===== config.mk =====
export PLATFORM = asap7
export DESIGN_NAME = maze_palette_sequencer
export DESIGN_NICKNAME = d
export VERILOG_FILES = /design/src/rtl/maze_palette_sequencer_pkg.sv /design/src/rtl/maze_palette_sequencer_phase_timer.sv /design/src/rtl/maze_palette_sequencer.sv
export SDC_FILE = /design/constraint.sdc
export NUM_CORES = 1
export LEC_CHECK = 0
export ABC_AREA = 1
export BUFFER_PORTS_ARGS = -buffer_cell BUFx2_ASAP7_75t_R
export CAP_MARGIN = 5
export CORE_UTILIZATION = 60
export CORNER = BC
export CTS_CLUSTER_SIZE = 14
export DETAILED_ROUTE_END_ITERATION = 6
export PLACE_DENSITY_LB_ADDON = 0.3
export SETUP_SLACK_MARGIN = 2.0
export SLEW_MARGIN = 30
export SYNTH_ARGS = -nofsm -noshare
export SYNTH_HDL_FRONTEND = slang
export SYNTH_SLANG_ARGS = --single-unit

===== constraint.sdc =====
# times in ps, capacitances in fF
create_clock -name clk -period 210 [get_ports clk]
set_input_delay 21 -clock clk [delete_from_list [all_inputs] [get_ports clk]]
set_output_delay 21 -clock clk [all_outputs]
set_load 2 [all_outputs]

===== src/rtl/maze_palette_sequencer_pkg.sv =====
// Shared types, encodings and palette lookup for the maze colour scheduler.
package maze_palette_sequencer_pkg;

  localparam int unsigned RGB_W      = 8;
  localparam int unsigned PHASE_W    = 3;
  localparam int unsigned N_PORTIONS = 6;

  localparam logic MODE_BLINK  = 1'b1;
  localparam logic MODE_ROTATE = 1'b0;

  typedef enum logic {
    ST_RUN  = 1'b0,
    ST_HOLD = 1'b1
  } state_e;

  typedef logic [RGB_W-1:0] rgb_t;

  // Colour of wall portion idx for the given mode and committed phase.
  // BLINK lights portion idx when phase[1:0] == idx mod 3 (phase 3 is all black);
  // ROTATE lights the primary colour on the matching portion, alternate elsewhere.
  function automatic rgb_t portion_colour(input logic [2:0]         idx,
                                          input logic               mode,
                                          input logic [PHASE_W-1:0] phase);
    rgb_t       c;
    rgb_t       a;
    logic [1:0] m3;
    c  = RGB_W'(0);
    a  = RGB_W'(0);
    m3 = 2'd0;
    case (idx)
      3'd0:    begin c = 8'h92; a = 8'h0B; m3 = 2'd0; end
      3'd1:    begin c = 8'hD8; a = 8'h92; m3 = 2'd1; end
      3'd2:    begin c = 8'hD1; a = 8'h26; m3 = 2'd2; end
      3'd3:    begin c = 8'h26; a = 8'hD8; m3 = 2'd0; end
      3'd4:    begin c = 8'hAB; a = 8'hD1; m3 = 2'd1; end
      3'd5:    begin c = 8'h0B; a = 8'hD1; m3 = 2'd2; end
      default: begin c = RGB_W'(0); a = RGB_W'(0); m3 = 2'd0; end
    endcase
    if (mode == MODE_BLINK) begin
      return (phase[1:0] == m3) ? c : RGB_W'(0);
    end
    return (phase == idx) ? c : a;
  endfunction

endpackage


===== src/rtl/maze_palette_sequencer_phase_timer.sv =====
// maze_phase_timer: phase-step prescaler plus pending-advance flag.
//  clk, rst     clock, async active-low reset
//  run          1: prescaler counts 0..limit-1; 0: prescaler frozen, step sets pending
//  limit        cycles per phase step
//  clear        zero prescaler and pending (mode change)
//  ack          pending consumed by a phase commit this cycle
//  step         single-step request, honoured only while not running
//  pending_c    pending flag including a request raised this very cycle
module maze_phase_timer #(
  parameter int unsigned PRESC_W = 29
) (
  input  logic               clk,
  input  logic               rst,
  input  logic               run,
  input  logic [PRESC_W-1:0] limit,
  input  logic               clear,
  input  logic               ack,
  input  logic               step,
  output logic               pending_c
);

  logic [PRESC_W-1:0] presc_q;
  logic               pending_q;
  logic               terminal_c;
  logic               set_c;

  // Same-cycle requests are visible so a coincident frame_start can commit them.
  assign terminal_c = run && (presc_q == (limit - PRESC_W'(1)));
  assign set_c      = terminal_c || (!run && step);
  assign pending_c  = pending_q || set_c;

  always_ff @(posedge clk or negedge rst) begin
    if (!rst) begin
      presc_q   <= '0;
      pending_q <= 1'b0;
    end else if (clear) begin
      presc_q   <= '0;
      pending_q <= 1'b0;
    end else begin
      if (run) begin
        presc_q <= terminal_c ? '0 : presc_q + PRESC_W'(1);
      end
      // Multiple requests before a commit collapse into one advance.
      if (ack) begin
        pending_q <= 1'b0;
      end else if (set_c) begin
        pending_q <= 1'b1;
      end
    end
  end

endmodule


===== src/rtl/maze_palette_sequencer.sv =====
// maze_palette_sequencer: colour-cycling phase scheduler and registered pixel mux
// between maze_and_ball and the VGA RGB pins.
//  clk, rst             clock, async active-low reset
//  mode                 1=BLINK (4 phases), 0=ROTATE (8 phases); takes effect at frame_start
//  hold, step           freeze auto-advance / single-step while frozen
//  frame_start          VS pulse; the only instant phase or mode changes commit
//  blank, maze_en, maze_en_portions, ball_en, ball_rgb   pixel source inputs
//  rgb                  registered {R3,G3,B2} pixel
//  phase, phase_tick    committed phase and its change pulse
module maze_palette_sequencer
  import maze_palette_sequencer_pkg::*;
#(
  parameter int unsigned STEP_BLINK  = 134217728,
  parameter int unsigned STEP_ROTATE = 268435456,
  parameter int unsigned PRESC_W     = 29
) (
  input  logic                  clk,
  input  logic                  rst,
  input  logic                  mode,
  input  logic                  hold,
  input  logic                  step,
  input  logic                  frame_start,
  input  logic                  blank,
  input  logic                  maze_en,
  input  logic [N_PORTIONS-1:0] maze_en_portions,
  input  logic                  ball_en,
  input  logic [RGB_W-1:0]      ball_rgb,
  output logic [RGB_W-1:0]      rgb,
  output logic [PHASE_W-1:0]    phase,
  output logic                  phase_tick
);

  state_e               state_q;
  state_e               state_d;
  logic                 run_c;
  logic                 mode_q;
  logic [PHASE_W-1:0]   phase_q;
  logic                 tick_q;
  rgb_t                 rgb_q;
  logic                 pending_c;
  logic                 mode_chg_c;
  logic                 commit_c;
  logic [PRESC_W-1:0]   limit_c;
  logic [PHASE_W-1:0]   next_phase_c;
  rgb_t                 maze_rgb_c;
  rgb_t                 pix_c;

  // Mode change wins over a pending advance on the same frame_start.
  assign mode_chg_c   = frame_start && (mode != mode_q);
  assign commit_c     = frame_start && pending_c && !mode_chg_c;
  assign limit_c      = (mode_q == MODE_BLINK) ? PRESC_W'(STEP_BLINK) : PRESC_W'(STEP_ROTATE);
  assign next_phase_c = (mode_q == MODE_BLINK) ? {1'b0, phase_q[1:0] + 2'd1}
                                               : phase_q + PHASE_W'(1);

  maze_phase_timer #(
    .PRESC_W (PRESC_W)
  ) u_timer (
    .clk       (clk),
    .rst       (rst),
    .run       (run_c),
    .limit     (limit_c),
    .clear     (mode_chg_c),
    .ack       (commit_c),
    .step      (step),
    .pending_c (pending_c)
  );

  // RUN/HOLD state register.
  always_ff @(posedge clk or negedge rst) begin
    if (!rst) begin
      state_q <= ST_RUN;
    end else begin
      state_q <= state_d;
    end
  end

  // RUN/HOLD next state and run enable.
  always_comb begin
    state_d = state_q;
    run_c   = 1'b0;
    case (state_q)
      ST_RUN: begin
        run_c = 1'b1;
        if (hold) state_d = ST_HOLD;
      end
      ST_HOLD: begin
        if (!hold) state_d = ST_RUN;
      end
      default: state_d = ST_RUN;
    endcase
  end

  // Pixel mux; ascending scan lets the highest set portion win.
  always_comb begin
    maze_rgb_c = RGB_W'(0);
    for (int i = 0; i < N_PORTIONS; i++) begin
      if (maze_en_portions[i]) maze_rgb_c = portion_colour(3'(i), mode_q, phase_q);
    end
    pix_c = RGB_W'(0);
    if (blank)        pix_c = RGB_W'(0);
    else if (ball_en) pix_c = ball_rgb;
    else if (maze_en) pix_c = maze_rgb_c;
  end

  // Phase, mode and pixel registers.
  always_ff @(posedge clk or negedge rst) begin
    if (!rst) begin
      mode_q  <= MODE_ROTATE;
      phase_q <= '0;
      tick_q  <= 1'b0;
      rgb_q   <= RGB_W'(0);
    end else begin
      rgb_q  <= pix_c;
      tick_q <= mode_chg_c || commit_c;
      if (mode_chg_c) begin
        mode_q  <= mode;
        phase_q <= '0;
      end else if (commit_c) begin
        phase_q <= next_phase_c;
      end
    end
  end

  assign rgb        = rgb_q;
  assign phase      = phase_q;
  assign phase_tick = tick_q;

endmodule

* Word level (Yosys, flattened, before mapping)
Index checks and enable logic that the tools add are counted.
** Storage, ports and cells
- Bits in registers :: 44
- Latch bits :: 0
- RAM bits :: 0
- ROM bits :: 0
- Output and inout port bits :: 12
- Word-level logic and storage cells :: 86
- Memories kept :: 0
** Cells by class
- Add/subtract/negate cells :: 4
- Multiply operators :: 0
- Div/mod/pow operators :: 0
- $lt $le $gt $ge :: 0
- Equal/unequal tests :: 10
- Shift-type cells :: 0
- Mux-type cells :: 52
- Bitwise operators :: 0
- Reductions and logical operators :: 13
** Operators by type and width (count)
- $mux 8 :: 29
- $mux 29 :: 4
- $add 29x1->29 const B :: 1
- $eq 29x29->1 :: 1
- $sub 29x1->29 const B :: 1
- $mux 7 :: 2
- $mux 1 :: 12
- $mux 3 :: 3
- $eq 3x2->1 const B :: 2
- $eq 3x3->1 const B :: 2
- $mux 6 :: 1
- $logic_and 1x1->1 :: 5
- $mux 4 :: 1
- $add 3x1->3 const B :: 1
- $eq 3x1->1 const B :: 1
- $logic_not 3->1 :: 1
- $logic_or 1x1->1 :: 3
- $reduce_bool 3->1 :: 1
- $add 2x1->2 const B :: 1
- $eq 2x1->1 const B :: 1
- $eq 2x2->1 const B :: 1
- $logic_not 2->1 :: 1
- $ne 2x1->1 const B :: 1
- $reduce_bool 2->1 :: 1
- other kinds (2) :: 2

* Depth between registers and ports, before layout
Gate-level depths: netlist (run 1).
- Depth after elaboration :: 13
- Depth in mapped cells :: 10
- Gate-level depth less buffers :: 9

* Modules after synthesis
Synthesis (run 1) repeated with hierarchy kept, for this count alone.
** Unflattened totals
- Cells, all modules :: 533
- Area total of the unflattened synthesis :: 67.316 um^2
** Modules (own cells, without submodules)
- maze_phase_timer :: instances 1, cells an instance 386, area each 48.508 um^2, seq. area each 11.372 um^2
- maze_palette_sequencer :: instances 1, cells an instance 147, area each 18.808 um^2, seq. area each 5.307 um^2

* Worst setup path before layout (run 1)
Ideal clock, no wire load.
- Path type :: flip-flop to flip-flop
- Start :: reg mode_q
- End :: reg u_timer.presc_q[18]
- Arrival :: 181.8 ps
- Required time :: 195.2 ps
- Setup slack :: 13.4 ps
- Cell stages (with the launch flop) :: 9
- Path buffers :: 0
- Period minus slack after synthesis :: 196.6 ps
- Path through :: DFFASRHQNx1 XNOR2x1 NAND2x2 NAND2x2 INVx3 NOR2x2 NAND2x2 OA21x2 NOR2x2
** Between the ends
- Longest elaborated chain between the ends :: 7
- Elaborated cells between the ends (all ways) :: 10
- Classes of those cells :: add/sub: 1; eq/ne: 3; mux: 4; reduce/logical: 2
** Ends and longest elaborated chain
- start: declaration :: RTL line maze_palette_sequencer.sv:36 : logic mode_q;
- start signal: assignment :: RTL line maze_palette_sequencer.sv:116 : mode_q <= mode;
- $mux 29 :: RTL line maze_palette_sequencer.sv:51 : assign limit_c = (mode_q == MODE_BLINK) ? PRESC_W'(STEP_BLINK) : PRESC_W'(STEP_ROTATE);
- $sub 29x1->29 :: RTL line maze_palette_sequencer_phase_timer.sv:28 : assign terminal_c = run && (presc_q == (limit - PRESC_W'(1)));
- $eq 29x29->1 :: RTL line maze_palette_sequencer_phase_timer.sv:28
- $logic_and 1x1->1 :: RTL line maze_palette_sequencer_phase_timer.sv:28
- $mux 29 :: RTL line maze_palette_sequencer_phase_timer.sv:41 : presc_q <= terminal_c ? '0 : presc_q + PRESC_W'(1);
- $mux 29 :: RTL line maze_palette_sequencer_phase_timer.sv:40 : if (run) begin
- $mux 29 :: RTL line maze_palette_sequencer_phase_timer.sv:36 : end else if (clear) begin
- end signal: assignment :: RTL line maze_palette_sequencer_phase_timer.sv:41
- end: declaration :: RTL line maze_palette_sequencer_phase_timer.sv:22 : logic [PRESC_W-1:0] presc_q;
Several ways; a longest one is shown, not always the timed one. The select of a mux whose other input is x is not followed.
A chain may end at the register's enable or synchronous reset.

* Worst setup path in the final report (run 1)
- Start :: reg u_timer.presc_q[5]
- End :: reg u_timer.presc_q[28]
** Between the ends
- Longest elaborated chain between the ends :: 5
- Elaborated cells between the ends (all ways) :: 6
- Classes of those cells :: add/sub: 1; eq/ne: 1; mux: 3; reduce/logical: 1
** Ends and longest elaborated chain (RTL line)
- parallel branches: the longest is 2 deep, another holds $add 29x1->29
- $mux 29 * :: maze_palette_sequencer_phase_timer.sv:41
- $mux 29 * :: maze_palette_sequencer_phase_timer.sv:40
- $mux 29 * :: maze_palette_sequencer_phase_timer.sv:36
Every way passes the cells marked *. The select of a mux whose other input is x is not followed.

==> summary by stage, run 1 <==
Setup path
The family of cells with the greatest summed delay on the critical path is simple AND/OR/NAND/NOR gates. The slowest stage of the critical path belongs to the cell DFFASRHQNx1_ASAP7_75t_R. The endpoint kind of the worst setup timing path is a flop. Data on the critical path is required at its endpoint by 236 ps. In this run the critical register-to-register path is captured at u_timer.presc_q[28].

The launching instance or port of the critical path is u_timer.presc_q[5]. The cell count of the worst reg-to-reg path is 9. By startpoint and endpoint, the worst setup path is classified as reg -> reg. STA classifies the critical path startpoint as a flop.

Together, buffers and inverters on the worst path number 1. The worst register-to-register path has a setup slack of 7 ps. In this run the worst path has a maximum fanout of 6. The worst register-to-register path begins at u_timer.presc_q[5]. The peak per-stage delay on the critical path is 57 ps. In this design, the critical path's most frequently occurring cell is NAND2x1_ASAP7_75t_R. The arrival time at the worst endpoint is 230 ps. Traced cell by cell, the critical path runs through NOR2x2 > NAND2x1 > NOR2x2 > NAND2x2 > INVx4 > NAND2x1 > AND2x2 > OAI21x1 > NAND2x1.

Detailed routing
Wires add up to 770 um. After detailed routing, the number of vias per cell comes to 6.173. Summed over all nets, wire length on M4 after detailed routing comes to 70 um. After detailed routing, the average wire length per cell comes to 1.484 um. The first routing iteration left 43 violations. The first detailed-routing pass ran for 4 iterations. For this block, wires on M2 add up to 284 um.

In the routed design, unresolved DRC markers number 0. The routed layout has 3204 vias. Once detail routing completed, the nets flagged for antenna violations numbered 0. After detailed routing, the M3 layer carries 388 um of wire.

Yosys
The simple-gate share of the synthesized area is 0.3865. The most numerous cell in the Yosys netlist is INVx1_ASAP7_75t_R. The post-synthesis compound-gate area fraction was 0.1745.

Summed over all instances, the cell type with the most area after synthesis is DFFASRHQNx1_ASAP7_75t_R. Ranked by instance count, the synthesized netlist is headed by INVx1_ASAP7_75t_R, NAND2x1_ASAP7_75t_R, NOR2x1_ASAP7_75t_R, DFFASRHQNx1_ASAP7_75t_R, AND3x1_ASAP7_75t_R. For this run, the leading register cell type out of synthesis is DFFASRHQNx1_ASAP7_75t_R. The post-synthesis instance area is 45.53 um^2.

Of the total synthesized cell area, the portion taken by XOR and XNOR cells is 0.003842. The synthesized instance count is 350. The number of warning messages in the yosys log is 1. Ranked by total cell area, the synthesized netlist is headed by DFFASRHQNx1_ASAP7_75t_R, NAND2x1_ASAP7_75t_R, NOR2x1_ASAP7_75t_R, INVx1_ASAP7_75t_R, AND3x1_ASAP7_75t_R. The number of distinct library cell variants in the gate-level netlist after synthesis is 34. After synthesis, the mean cell area works out to 0.1301 um^2.

The dominant combinational cell family by area after synthesis is simple AND/OR/NAND/NOR gates. Of the total synthesized cell area, the portion taken by full adders, half adders and majority gates is 0. In this run, synthesis produced a sequential element count of 44. The sequential cell area fraction in the yosys report is 0.3663. The proportion of netlist area held by the largest area contributor is 0.3663. In the synthesized netlist the async set-or-reset flop fraction comes to 1.000.

Floorplan
The number of cell rows is 31. The floorplan step set the die height to 10.71 um. The starting density of the core is 0.6296.

The floorplan die area is 114.7 um^2. The die boundary width is 10.71 um. The area of the placeable core is 72.32 um^2.

For this design the top-level I/O count stands at 35.

Clock network
The post-cts resize count is 0. The tree is rooted in a BUFx2_ASAP7_75t_R. The number of buffers between clock root and the deepest sink is 2. Clock-pin slew was measured on the worst setup and hold paths at 29 ps. The insertion delay of the later-clocked pin in the worst-skew pair is 41 ps. TritonCTS built the clock tree.

The total number of clock tree sinks is 44. The number of clock buffers added by TritonCTS is 5. The H-tree generated during clock tree synthesis spans 2 levels.

Timing
The clock arrives with 5.000 ps of skew. Based on the critical path, the design can be clocked at up to 4915 MHz. The final hold slack is 3.308 ps. The pin slew with the least headroom to its limit is 142.8 ps.

The clock period could shrink to 203.4 ps. Measured against its own limit, the worst slew margin works out to 0.5537. Setup violations remaining at the end of the flow were counted as 0. The fraction of the cycle the final worst path needs is 0.9688.

In the final timing run, aggregate negative setup slack is 0 ps. Setup repair after global routing left no endpoint under its margin. The count of pins over their slew limit is 0. The final hold violation count was 0.

GRT
Entering global routing, the biggest net connects 45 pins. The overall routing resource usage is 0.08978. The wire length of the first global-routing pass is 1337 um. The sum of overflow across all layers after global routing is 0. The via count of the first global-routing pass came to 3105.

Pwr
The design draws 633.8 uW. The analysis attributes to net switching a power of 252.7 uW. The clock network fraction of design power is 0.264. Of the total power, the share spent switching nets is 0.3987.

The worst supply voltage drop on vdd is 0.003749 V. Of the total power, combinational logic draws 0.364. The share of total power dissipated in sequential elements is 0.372. The power per cell area is 11680 nW/um^2. The static leakage is 0.02598 uW. The design internal power is 381.1 uW.

Flow run
The tool flagged a number of max-cap violations equal to 0.

Min path
The type of the worst min-delay path is in -> async.

Layout
The non-filler instance count after layout is 519. The area of all sequential standard cells is 16.68 um^2. The final layout contains 480 nets. Summing all multi-input logic gate instances after layout gives 25.72 um^2. In the final layout, the share of cells above drive strength 1 is 0.2691.

The layout has 368 filler cells. The signed area change from the synthesized netlist to the final layout is 19.15%. The number of antenna diodes in the final layout is 0.

Run status
The flow ran to the end, and the final reports show no timing, DRC or antenna violations.

Placed design
The routability-driven placement congestion ratio is 0.5771. The final HPWL from detailed placement is 622 um. The cell count after placement is 495.

Port buffering added 34 buffers.
power by group through the flow:
stage | sequential (uW) | clock [uW] | combinational (uW)
after floorplan | 244 | 0 | 163
after global placement | 242 | 0 | 215
after detailed placement | 243 | 0 | 217
after CTS | 236 | 169 | 223
after global routing | 237 | 178 | 242
final | 236 | 168 | 231
what timing repair did:
item | in CTS | in global routing
setup buffers | 0 | 2
hold buffers | 14 | 1
setup endpoints to repair | 0 | 1
hold endpoints to repair | 10 | 1
layer usage:
layer / global-route usage / part of all wire / vias up
M1: - / - / 1290
M2: 0.2032 / 0.37 / 1719
M3: 0.1846 / 0.50 / 170
M4: 0.02092 / 0.091 / 25
M5: 0.02851 / 0.036 / 0
M6: 0 / 0 / 0
M7: 0 / 0 / -
sequential cells by signal (all words and copies together) (netlist names):
register / count
u_timer.presc_q: 29
rgb: 8
phase: 3
mode_q: 1
phase_tick: 1
state_q: 1
u_timer.pending_q: 1
how the worst max path moves through the flow:
stage	depth (start not counted)	end
after global routing	9	u_timer.presc_q[28]
final	9	u_timer.presc_q[28]
after floorplan	8	u_timer.presc_q[18]
after global placement	9	u_timer.presc_q[28]
after detailed placement	9	u_timer.presc_q[28]
after CTS	9	u_timer.presc_q[28]
per-stage QoR:
stage          utilization  instance area, um^2  setup slack, ps
3_3_place_gp        0.7234                52.31            16.12
6_report            0.7502                54.25            6.558
4_1_cts             0.7468                54.00            7.396
3_5_place_dp        0.7234                52.31            13.07
5_1_grt             0.7502                54.25            1.867
2_1_floorplan            -                47.41            13.37
cells by family (layout without fill, tap and decap cells):
family	count (synthesis)	after routing
compound gates	69	69
buf+inv	60	124
flops	44	44
xor+xnor	1	1
simple gates	175	175
other cells	1	44
cell type report:
class,instances,share of cell area
tap,62,0.03332
sequential,44,0.3074
clock buffer,7,0.01236
tie,44,0.03547
multi-input combinational,245,0.4741
timing repair buffer,65,0.09379
inverter,52,0.04354
layout by cell type (no fill, tap or decap), types with 3 or more instances in the layout:
cell	count
AOI21x1_ASAP7_75t_R	16
AOI211x1_ASAP7_75t_R	3
INVx1_ASAP7_75t_R	49
DFFASRHQNx1_ASAP7_75t_R	44
OA21x2_ASAP7_75t_R	8
NAND2x1_ASAP7_75t_R	48
NOR2x1_ASAP7_75t_R	46
NAND2x2_ASAP7_75t_R	8
OAI21x1_ASAP7_75t_R	17
AND4x1_ASAP7_75t_R	3
NOR2x2_ASAP7_75t_R	11
AO21x1_ASAP7_75t_R	17
NOR3x1_ASAP7_75t_R	4
NAND3x1_ASAP7_75t_R	8
BUFx3_ASAP7_75t_R	14
BUFx2_ASAP7_75t_R	55
TIEHIx1_ASAP7_75t_R	44
AND2x2_ASAP7_75t_R	15
AND3x1_ASAP7_75t_R	24
Note: power is estimated with default switching activity, not from simulation.
==> run 2, diff against run 1 <==
--- a/config.mk
+++ b/config.mk
@@ -9,5 +9,5 @@
 export BUFFER_PORTS_ARGS = -buffer_cell BUFx2_ASAP7_75t_R
 export CAP_MARGIN = 5
-export CORE_UTILIZATION = 60
+export CORE_UTILIZATION = 45
 export CORNER = BC
 export CTS_CLUSTER_SIZE = 14
@@ -15,5 +15,4 @@
 export PLACE_DENSITY_LB_ADDON = 0.3
 export SETUP_SLACK_MARGIN = 2.0
-export SLEW_MARGIN = 30
 export SYNTH_ARGS = -nofsm -noshare
 export SYNTH_HDL_FRONTEND = slang
==> constraint.sdc (replaced) <==
# times in ps, capacitances in fF
create_clock -name clk -period 210 [get_ports clk]
set_input_delay 52.5 -clock clk [delete_from_list [all_inputs] [get_ports clk]]
set_output_delay 52.5 -clock clk [all_outputs]
set_load 2 [all_outputs]
==> run 2 against run 1 <==
Hold slack gained 4.4 ps. First-iteration DRC count shrank 4.7%. Sequential share of layout area shrank 0.17 points. Utilization shrank 19 points. Cell count grew 0.96%. Critical path depth is the same. Global-route usage shrank 1.8 points. Clock power grew 24%.
==> summary by stage, run 2 (same netlist as run 1, synthesis figures left out) <==
Setup path
In this run the critical register-to-register path is captured at u_timer.presc_q[28]. STA classifies the critical path startpoint as a flop. The arrival time at the worst endpoint is 232 ps (+3 ps). The internal reg-to-reg setup slack came to 8 ps (about the same). The cell count of the worst reg-to-reg path is 9 (unchanged). The startpoint identified for the worst register-to-register timing path is u_timer.presc_q[17]. By startpoint and endpoint, the worst setup path is classified as reg -> reg. The endpoint kind of the worst setup timing path is a flop. The top fanout value on the critical path is 5 (-1). The data required time at the worst endpoint was 240 ps (+4 ps).

Run status
The run finished with clean final reports.

Min path
The worst hold path begins at hold. The worst hold path terminates at state_q. Counting instances, the worst hold path has a depth of 1. The type of the worst min-delay path is in -> reg.

Timing
The minimum clock period after layout is 202.1 ps (-1.317 ps). The achievable clock frequency is 4947 MHz (+0.65%). The worst-case clock skew is 4.391 ps (-0.6089 ps). The pin slew with the least headroom to its limit came to 115.5 ps (-27.34 ps). The count of pins over their slew limit was 0 (unchanged). The final hold slack came to 7.684 ps (+4.375 ps). The final hold violation count came to 0 (unchanged). The max-slew headroom at the worst pin is 0.6391 (+0.08544).

The fraction of the cycle the final worst path needs is 0.9625 (-0.006274). The number of setup violations in the final report is 0 (unchanged). The aggregate negative setup slack was 0 ps (unchanged). The final setup slack of the worst path is 7.875 ps (+1.317 ps). Setup repair after global routing could not meet its margin everywhere.

GRT
The pin count of the biggest net entering global routing came to 45 (unchanged). The M4 layer usage reported by global route was 0.01738 (-0.003539). The sum of overflow across all layers after global routing came to 0 (unchanged). The M3 track utilization from global routing is 0.1519 (-0.03268).

The overall routing resource usage was 0.07171 (-0.01807). The via count of the first global-routing pass is 3085 (-0.64%). The wire length of the first global-routing pass is 1398 um (+4.6%).

The busiest layer in global routing is M2. The global-route M2 utilization came to 0.1592 (-0.04403).

Placed design
The port buffer count is 34 (unchanged). The final HPWL from detailed placement is 668.5 um (+7.5%). The routability-driven placement congestion ratio is 0.5678 (-1.6%).

The pre-CTS setup slack is 8.284 ps (-4.782 ps). The area of placed instances was 53.13 um^2 (+1.6%).

Flow run
The count of max-cap constraint violations is 0 (unchanged).

Layout
The number of flip-flops in the largest register is 29 (unchanged). The core utilization of the finished layout is 0.5619 (-0.1883). The final-stage net count is 474 (-1.3%). Compared with the post-synthesis result, the final layout area differs by 19.82%.

The filler cell count in the final layout is 523 (+42%). In the layout the commonest cells are INVx1_ASAP7_75t_R, NAND2x1_ASAP7_75t_R, NOR2x1_ASAP7_75t_R, DFFASRHQNx1_ASAP7_75t_R, TIEHIx1_ASAP7_75t_R. The leading cell type in the layout, fill and taps excluded is INVx1_ASAP7_75t_R.

The register with the most flip-flops in the final layout is u_timer.presc_q. The fraction of layout cells with a size suffix above 1 was 0.2633 (-0.005872). The antenna diode count came to 0 (unchanged). The design area is 54.56 um^2 (+0.56%).

Pwr
The design internal power came to 416.3 uW (+9.2%). The combinational share of power came to 0.347 (-0.017). The reported net switching power is 265.5 uW (+5.1%). The register share of total power is 0.346 (-0.026). The worst supply voltage drop on vdd came to 0.004145 V (+11%).

The static leakage is 0.02639 uW (+1.6%). The clock network fraction of design power was 0.307 (+0.043). The net switching fraction of the power is 0.3894 (-0.009279). The power per cell area came to 12500 nW/um^2 (+7.0%).

Clock network
The number of buffers inserted for hold repair after clock tree synthesis is 0 (-14). The CTS clock-pin slew for the worst setup and hold paths is 30 ps (about the same). The clock root buffer master is BUFx2_ASAP7_75t_R. The number of CTS-inserted buffers is 5 (unchanged). The total number of H-tree levels is 2 (unchanged). The total number of clock tree sinks is 44 (unchanged). The number of buffers between clock root and the deepest sink is 2 (unchanged).

The insertion delay of the later-clocked pin in the worst-skew pair was 41 ps (about the same). The TritonCTS clock tree is done.

Detailed routing
The remaining antenna violation count after routing was 0 (unchanged). The post-detailed-route DRC marker count is 0 (unchanged). The total via count after detailed routing is 3183 (-0.66%). The average vias per placed instance is 6.074 (-1.6%). The initial detailed-routing violation count is 41 (-4.7%).

The average wire per cell in the routed design is 1.578 um (+6.4%). The detailed-route wire length is 827 um (+7.4%). The iteration count of the initial detailed-routing pass came to 3 (-1).

Floorplan
The area of the placeable core came to 97.10 um^2 (+34%). The starting density of the core came to 0.4689 (-0.1607). The floorplan die area is 145.4 um^2 (+27%). The die boundary width is 12.06 um (+13%).

The number of cell rows is 36 (+16%). The number of ports placed on the die boundary is 35 (unchanged). The vertical extent of the die is 12.06 um (+13%).
==> run 2: cell count changes in the layout (fill, tap and decap cells not counted), sizes merged <==
cell,previous run,this run
BUF,72,66
INV,52,53
==> run 2: power groups by stage <==
stage	combinational (uW)	clock (uW)	sequential (uW)
after CTS	224	213	237
after floorplan	163	0	244
after detailed placement	224	0	243
final	237	209	236
after global routing	248	221	238
after global placement	223	0	244
==> run 2: worst max path at each step <==
stage / start / endpoint / slack (ps) / cells past startpoint
2_1_floorplan: mode_q / u_timer.presc_q[18] / 13 / 8
3_3_place_gp: u_timer.presc_q[1] / u_timer.presc_q[28] / 12 / 9
3_5_place_dp: u_timer.presc_q[1] / u_timer.presc_q[28] / 8 / 9
4_1_cts: u_timer.presc_q[5] / u_timer.presc_q[28] / 3 / 9
5_1_grt: u_timer.presc_q[3] / u_timer.presc_q[28] / 0.8 / 9
6_report: u_timer.presc_q[17] / u_timer.presc_q[28] / 8 / 9
==> run 2: area by class of cell <==
class	instances	area, um^2	share of cell area
clock inverters	1	0.1021	0.001871
inverters	52	2.362	0.04329
tie cells	44	1.925	0.03528
flip-flops and latches	44	16.68	0.3057
multi-input cells	245	25.78	0.4725
well taps	72	2.100	0.03848
repair buffers	59	4.782	0.08765
clock buffers	7	0.8311	0.01523
==> run 2: timing repair <==
item                                    in CTS  in global routing
setup buffers                                0                  5
resized for setup                            0                  1
endpoints found under the setup margin       0                  5
==> run 2: critical path, cell delays in order (launching register included) <==
cell and delay, ps:
DFFASRHQNx1_ASAP7_75t_R 66, NOR2x2_ASAP7_75t_R 14, NAND2x2_ASAP7_75t_R 13, NOR2x2_ASAP7_75t_R 15, NAND2x1_ASAP7_75t_R 19, NOR2x1_ASAP7_75t_R 11
NAND2x1_ASAP7_75t_R 17, AND2x2_ASAP7_75t_R 17, OAI21x1_ASAP7_75t_R 8, NAND2x1_ASAP7_75t_R 8
==> run 2: stage by stage <==
stage | instances | total power, uW
after CTS | 519 | 674.8
after detailed placement | 511 | 467.3
after global routing | 524 | 707.1
after floorplan | 393 | 406.4
after global placement | 511 | 466.5
final | 524 | 681.9
==> run 2: metal layers <==
metal  up-vias  routed length, um  share of wire
M7           -                  0              0
M3         133                425           0.51
M4          18                 64          0.077
M1        1279                  -              -
M5           0                 21          0.025
M6           0                  0              0
M2        1753                316           0.38
==> run 3, diff against run 2 <==
- PLACE_DENSITY_LB_ADDON: 0.3 -> 0.1
==> run 3 against run 2 <==
Global-route usage down 0.17 points. Utilization down 0.47 points. Combinational power fell by 5%. Sequential share of layout area increased by 0.26 points. Total power down 6.7%. Largest power group is now registers.
==> summary by stage, run 3 (same netlist as run 1, synthesis figures left out) <==
Run status
The run finished with clean final reports.

Pwr
The design internal power is 379.6 uW (-8.8%). The reported net switching power came to 256.9 uW (-3.2%). The clock network fraction of design power was 0.276 (-0.031). The static leakage is 0.02608 uW (-1.2%).

The combinational share of power is 0.354 (+0.007). The net switching fraction of the power is 0.4037 (+0.01424). The worst supply voltage drop on vdd is 0.003901 V (-5.9%). The register share of total power is 0.370 (+0.024).

The power per cell area is 11760 nW/um^2 (-5.9%).

Timing
The aggregate negative setup slack is 0 ps (unchanged). The max-slew headroom at the worst pin came to 0.5532 (-0.08587). The fraction of the cycle the final worst path needs was 0.9688 (+0.006256).

The final hold slack is 7.873 ps (+0.1893 ps). The minimum clock period after layout is 203.4 ps (+1.314 ps). The count of pins over their slew limit is 0 (unchanged). Setup repair after global routing could not meet its margin everywhere.

The pin slew with the least headroom to its limit was 143.0 ps (+27.48 ps). The worst-case clock skew is 4.487 ps (+0.09556 ps). The number of setup violations in the final report is 0 (unchanged). The achievable clock frequency is 4915 MHz (-0.65%).

The final setup slack of the worst path is 6.561 ps (-1.314 ps). The final hold violation count is 0 (unchanged).

Detailed routing
The total via count after detailed routing is 3110 (-2.3%). The iteration count of the initial detailed-routing pass is 2 (-1). The post-detailed-route DRC marker count is 0 (unchanged). The initial detailed-routing violation count came to 34 (-17%). The average vias per placed instance is 5.969 (-1.7%). The detailed-route wire length is 801 um (-3.1%). The remaining antenna violation count after routing is 0 (unchanged). The average wire per cell in the routed design was 1.537 um (-2.6%).

Setup path
The endpoint kind of the worst setup timing path is a flop. The arrival time at the worst endpoint came to 231 ps (-2 ps). The data required time at the worst endpoint is 237 ps (-3 ps).

Walking the worst path, the cells encountered are NOR2x1 > NAND2x2 > NOR2x2 > NAND2x2 > INVx4 > NAND2x1 > AND2x2 > OAI21x1 > NAND2x1. The standard cell with the maximum stage delay on the critical path is DFFASRHQNx1_ASAP7_75t_R. The top fanout value on the critical path is 6 (+1).

The critical path startpoint category is a flop. The peak per-stage delay on the critical path is 53 ps (-13 ps). The critical path class is reg -> reg. The internal reg-to-reg setup slack is 7 ps (about the same).

Layout
The antenna diode count is 0 (unchanged). The area of all sequential standard cells is 16.68 um^2 (unchanged). Leaving out fill and tap cells, the most frequent cells in the layout are INVx1_ASAP7_75t_R, NAND2x1_ASAP7_75t_R, NOR2x1_ASAP7_75t_R, DFFASRHQNx1_ASAP7_75t_R, TIEHIx1_ASAP7_75t_R. The non-filler instance count after layout was 521 (-0.57%). The register containing the most flip-flops in the final layout is u_timer.presc_q. The leading cell type in the layout, fill and taps excluded is INVx1_ASAP7_75t_R.

The total area of multi-input combinational cells came to 25.78 um^2 (unchanged). The core utilization of the finished layout is 0.5572 (-0.004655). The signed area change from the synthesized netlist to the final layout is 18.83%. The fraction of layout cells with a size suffix above 1 is 0.2584 (-0.004922).

The final-stage net count is 471 (-0.63%). The number of flip-flops in the largest register is 29 (unchanged). The filler cell count in the final layout is 548 (+4.8%).

Floorplan
The vertical extent of the die is 12.06 um (unchanged). The number of ports placed on the die boundary came to 35 (unchanged). The starting density of the core is 0.4689 (unchanged). The area of the placeable core is 97.10 um^2 (unchanged). The die boundary width is 12.06 um (unchanged). The number of cell rows is 36 (unchanged). The floorplan die area was 145.4 um^2 (unchanged).

GRT
The pin count of the biggest net entering global routing is 45 (unchanged). The overall routing resource usage is 0.07002 (-0.001686). The via count of the first global-routing pass is 2994 (-2.9%). The wire length of the first global-routing pass came to 1358 um (-2.9%). The sum of overflow across all layers after global routing came to 0 (unchanged).

Clock network
The insertion delay of the later-clocked pin in the worst-skew pair is 41 ps (about the same). The cell sitting at the root of the clock tree is a BUFx2_ASAP7_75t_R. The number of CTS-inserted buffers is 5 (unchanged).

The total number of H-tree levels is 2 (unchanged). The number of buffers inserted for hold repair after clock tree synthesis came to 0 (unchanged). The CTS clock-pin slew for the worst setup and hold paths is 30 ps (about the same). The total number of clock tree sinks is 44 (unchanged).

TritonCTS built the clock tree. The number of buffers between clock root and the deepest sink is 2 (unchanged).

Placed design
The port buffer count is 34 (unchanged). The pre-CTS setup slack is 6.049 ps (-2.235 ps). The routability-driven placement congestion ratio is 0.5545 (-2.3%). The final HPWL from detailed placement was 654.6 um (-2.1%). The cell count after placement came to 509 (-0.39%).

Min path
The path class of the tightest hold or removal check is in -> reg.

Flow run
The count of max-cap constraint violations is 0 (unchanged).
==> run 3: cell count changes in the layout (fill, tap and decap cells not counted) <==
| cell | before | now |
|---|---|---|
| BUFx3_ASAP7_75t_R | 23 | 20 |
| BUFx12_ASAP7_75t_R | 2 | 1 |
| BUFx2_ASAP7_75t_R | 39 | 40 |
| INVx3_ASAP7_75t_R | 1 | 2 |
| INVx5_ASAP7_75t_R | 1 | 0 |
==> run 3: per-layer routing <==
metal | vias to the layer above | wire, um | GRT usage
M7 | - | 0 | 0
M6 | 0 | 0 | 0
M5 | 0 | 26 | 0.02048
M4 | 28 | 54 | 0.01602
M3 | 130 | 389 | 0.1368
M2 | 1680 | 330 | 0.1685
M1 | 1272 | - | -
==> run 3: cell type report <==
class                      instances  area share
clock inverter                     1    0.001347
clock buffer                       7     0.01240
timing repair buffer              56     0.08354
tie                               44     0.03557
inverter                          52     0.04365
tap                               72     0.03880
sequential                        44      0.3083
multi-input combinational        245      0.4764
==> run 3: power groups by stage <==
stage          registers, uW  clock network [uW]  logic, uW
2_1_floorplan            244                   0        163
3_3_place_gp             243                   0        219
3_5_place_dp             243                   0        219
4_1_cts                  236                 180        223
5_1_grt                  237                 188        237
6_report                 236                 176        225
==> run 3: timing repair <==
action / 4_1_cts / 5_1_grt
resized for setup: 0 / 1
setup buffers: 1 / 3
cloned: 0 / 0
endpoints found under the setup margin: 1 / 3
pin swaps: 0 / 2
hold endpoints to repair: 0 / 0
==> run 3: worst paths after layout <==
| path | from | depth (start not counted) | endpoint |
|---|---|---|---|
| max reg2reg | u_timer.presc_q[2] | 9 | u_timer.presc_q[28] |
| min reg2reg | u_timer.presc_q[7] | 1 | u_timer.presc_q[7] |
| min | hold | 1 | state_q |
| max | u_timer.presc_q[2] | 9 | u_timer.presc_q[28] |
| min in group asynchronous | rst | 1 | phase[1] |
| max in group asynchronous | rst | 1 | rgb[7] |
==> run 3: stage by stage <==
| stage | cell area, um^2 | total power, uW |
|---|---|---|
| after global routing | 54.11 | 661.3 |
| after floorplan | 47.41 | 406.4 |
| after CTS | 53.79 | 639.4 |
| after global placement | 52.95 | 461.7 |
| after detailed placement | 52.95 | 461.8 |
| final | 54.11 | 636.5 |
==> run 3: worst max-delay path: cells and delay by family (launching register included) <==
kind	cells	cell delay (ps)
AO/OA/AOI/OAI	1	8
flip-flops	1	53
buffers and inverters	1	10
AND/OR/NAND/NOR	7	117
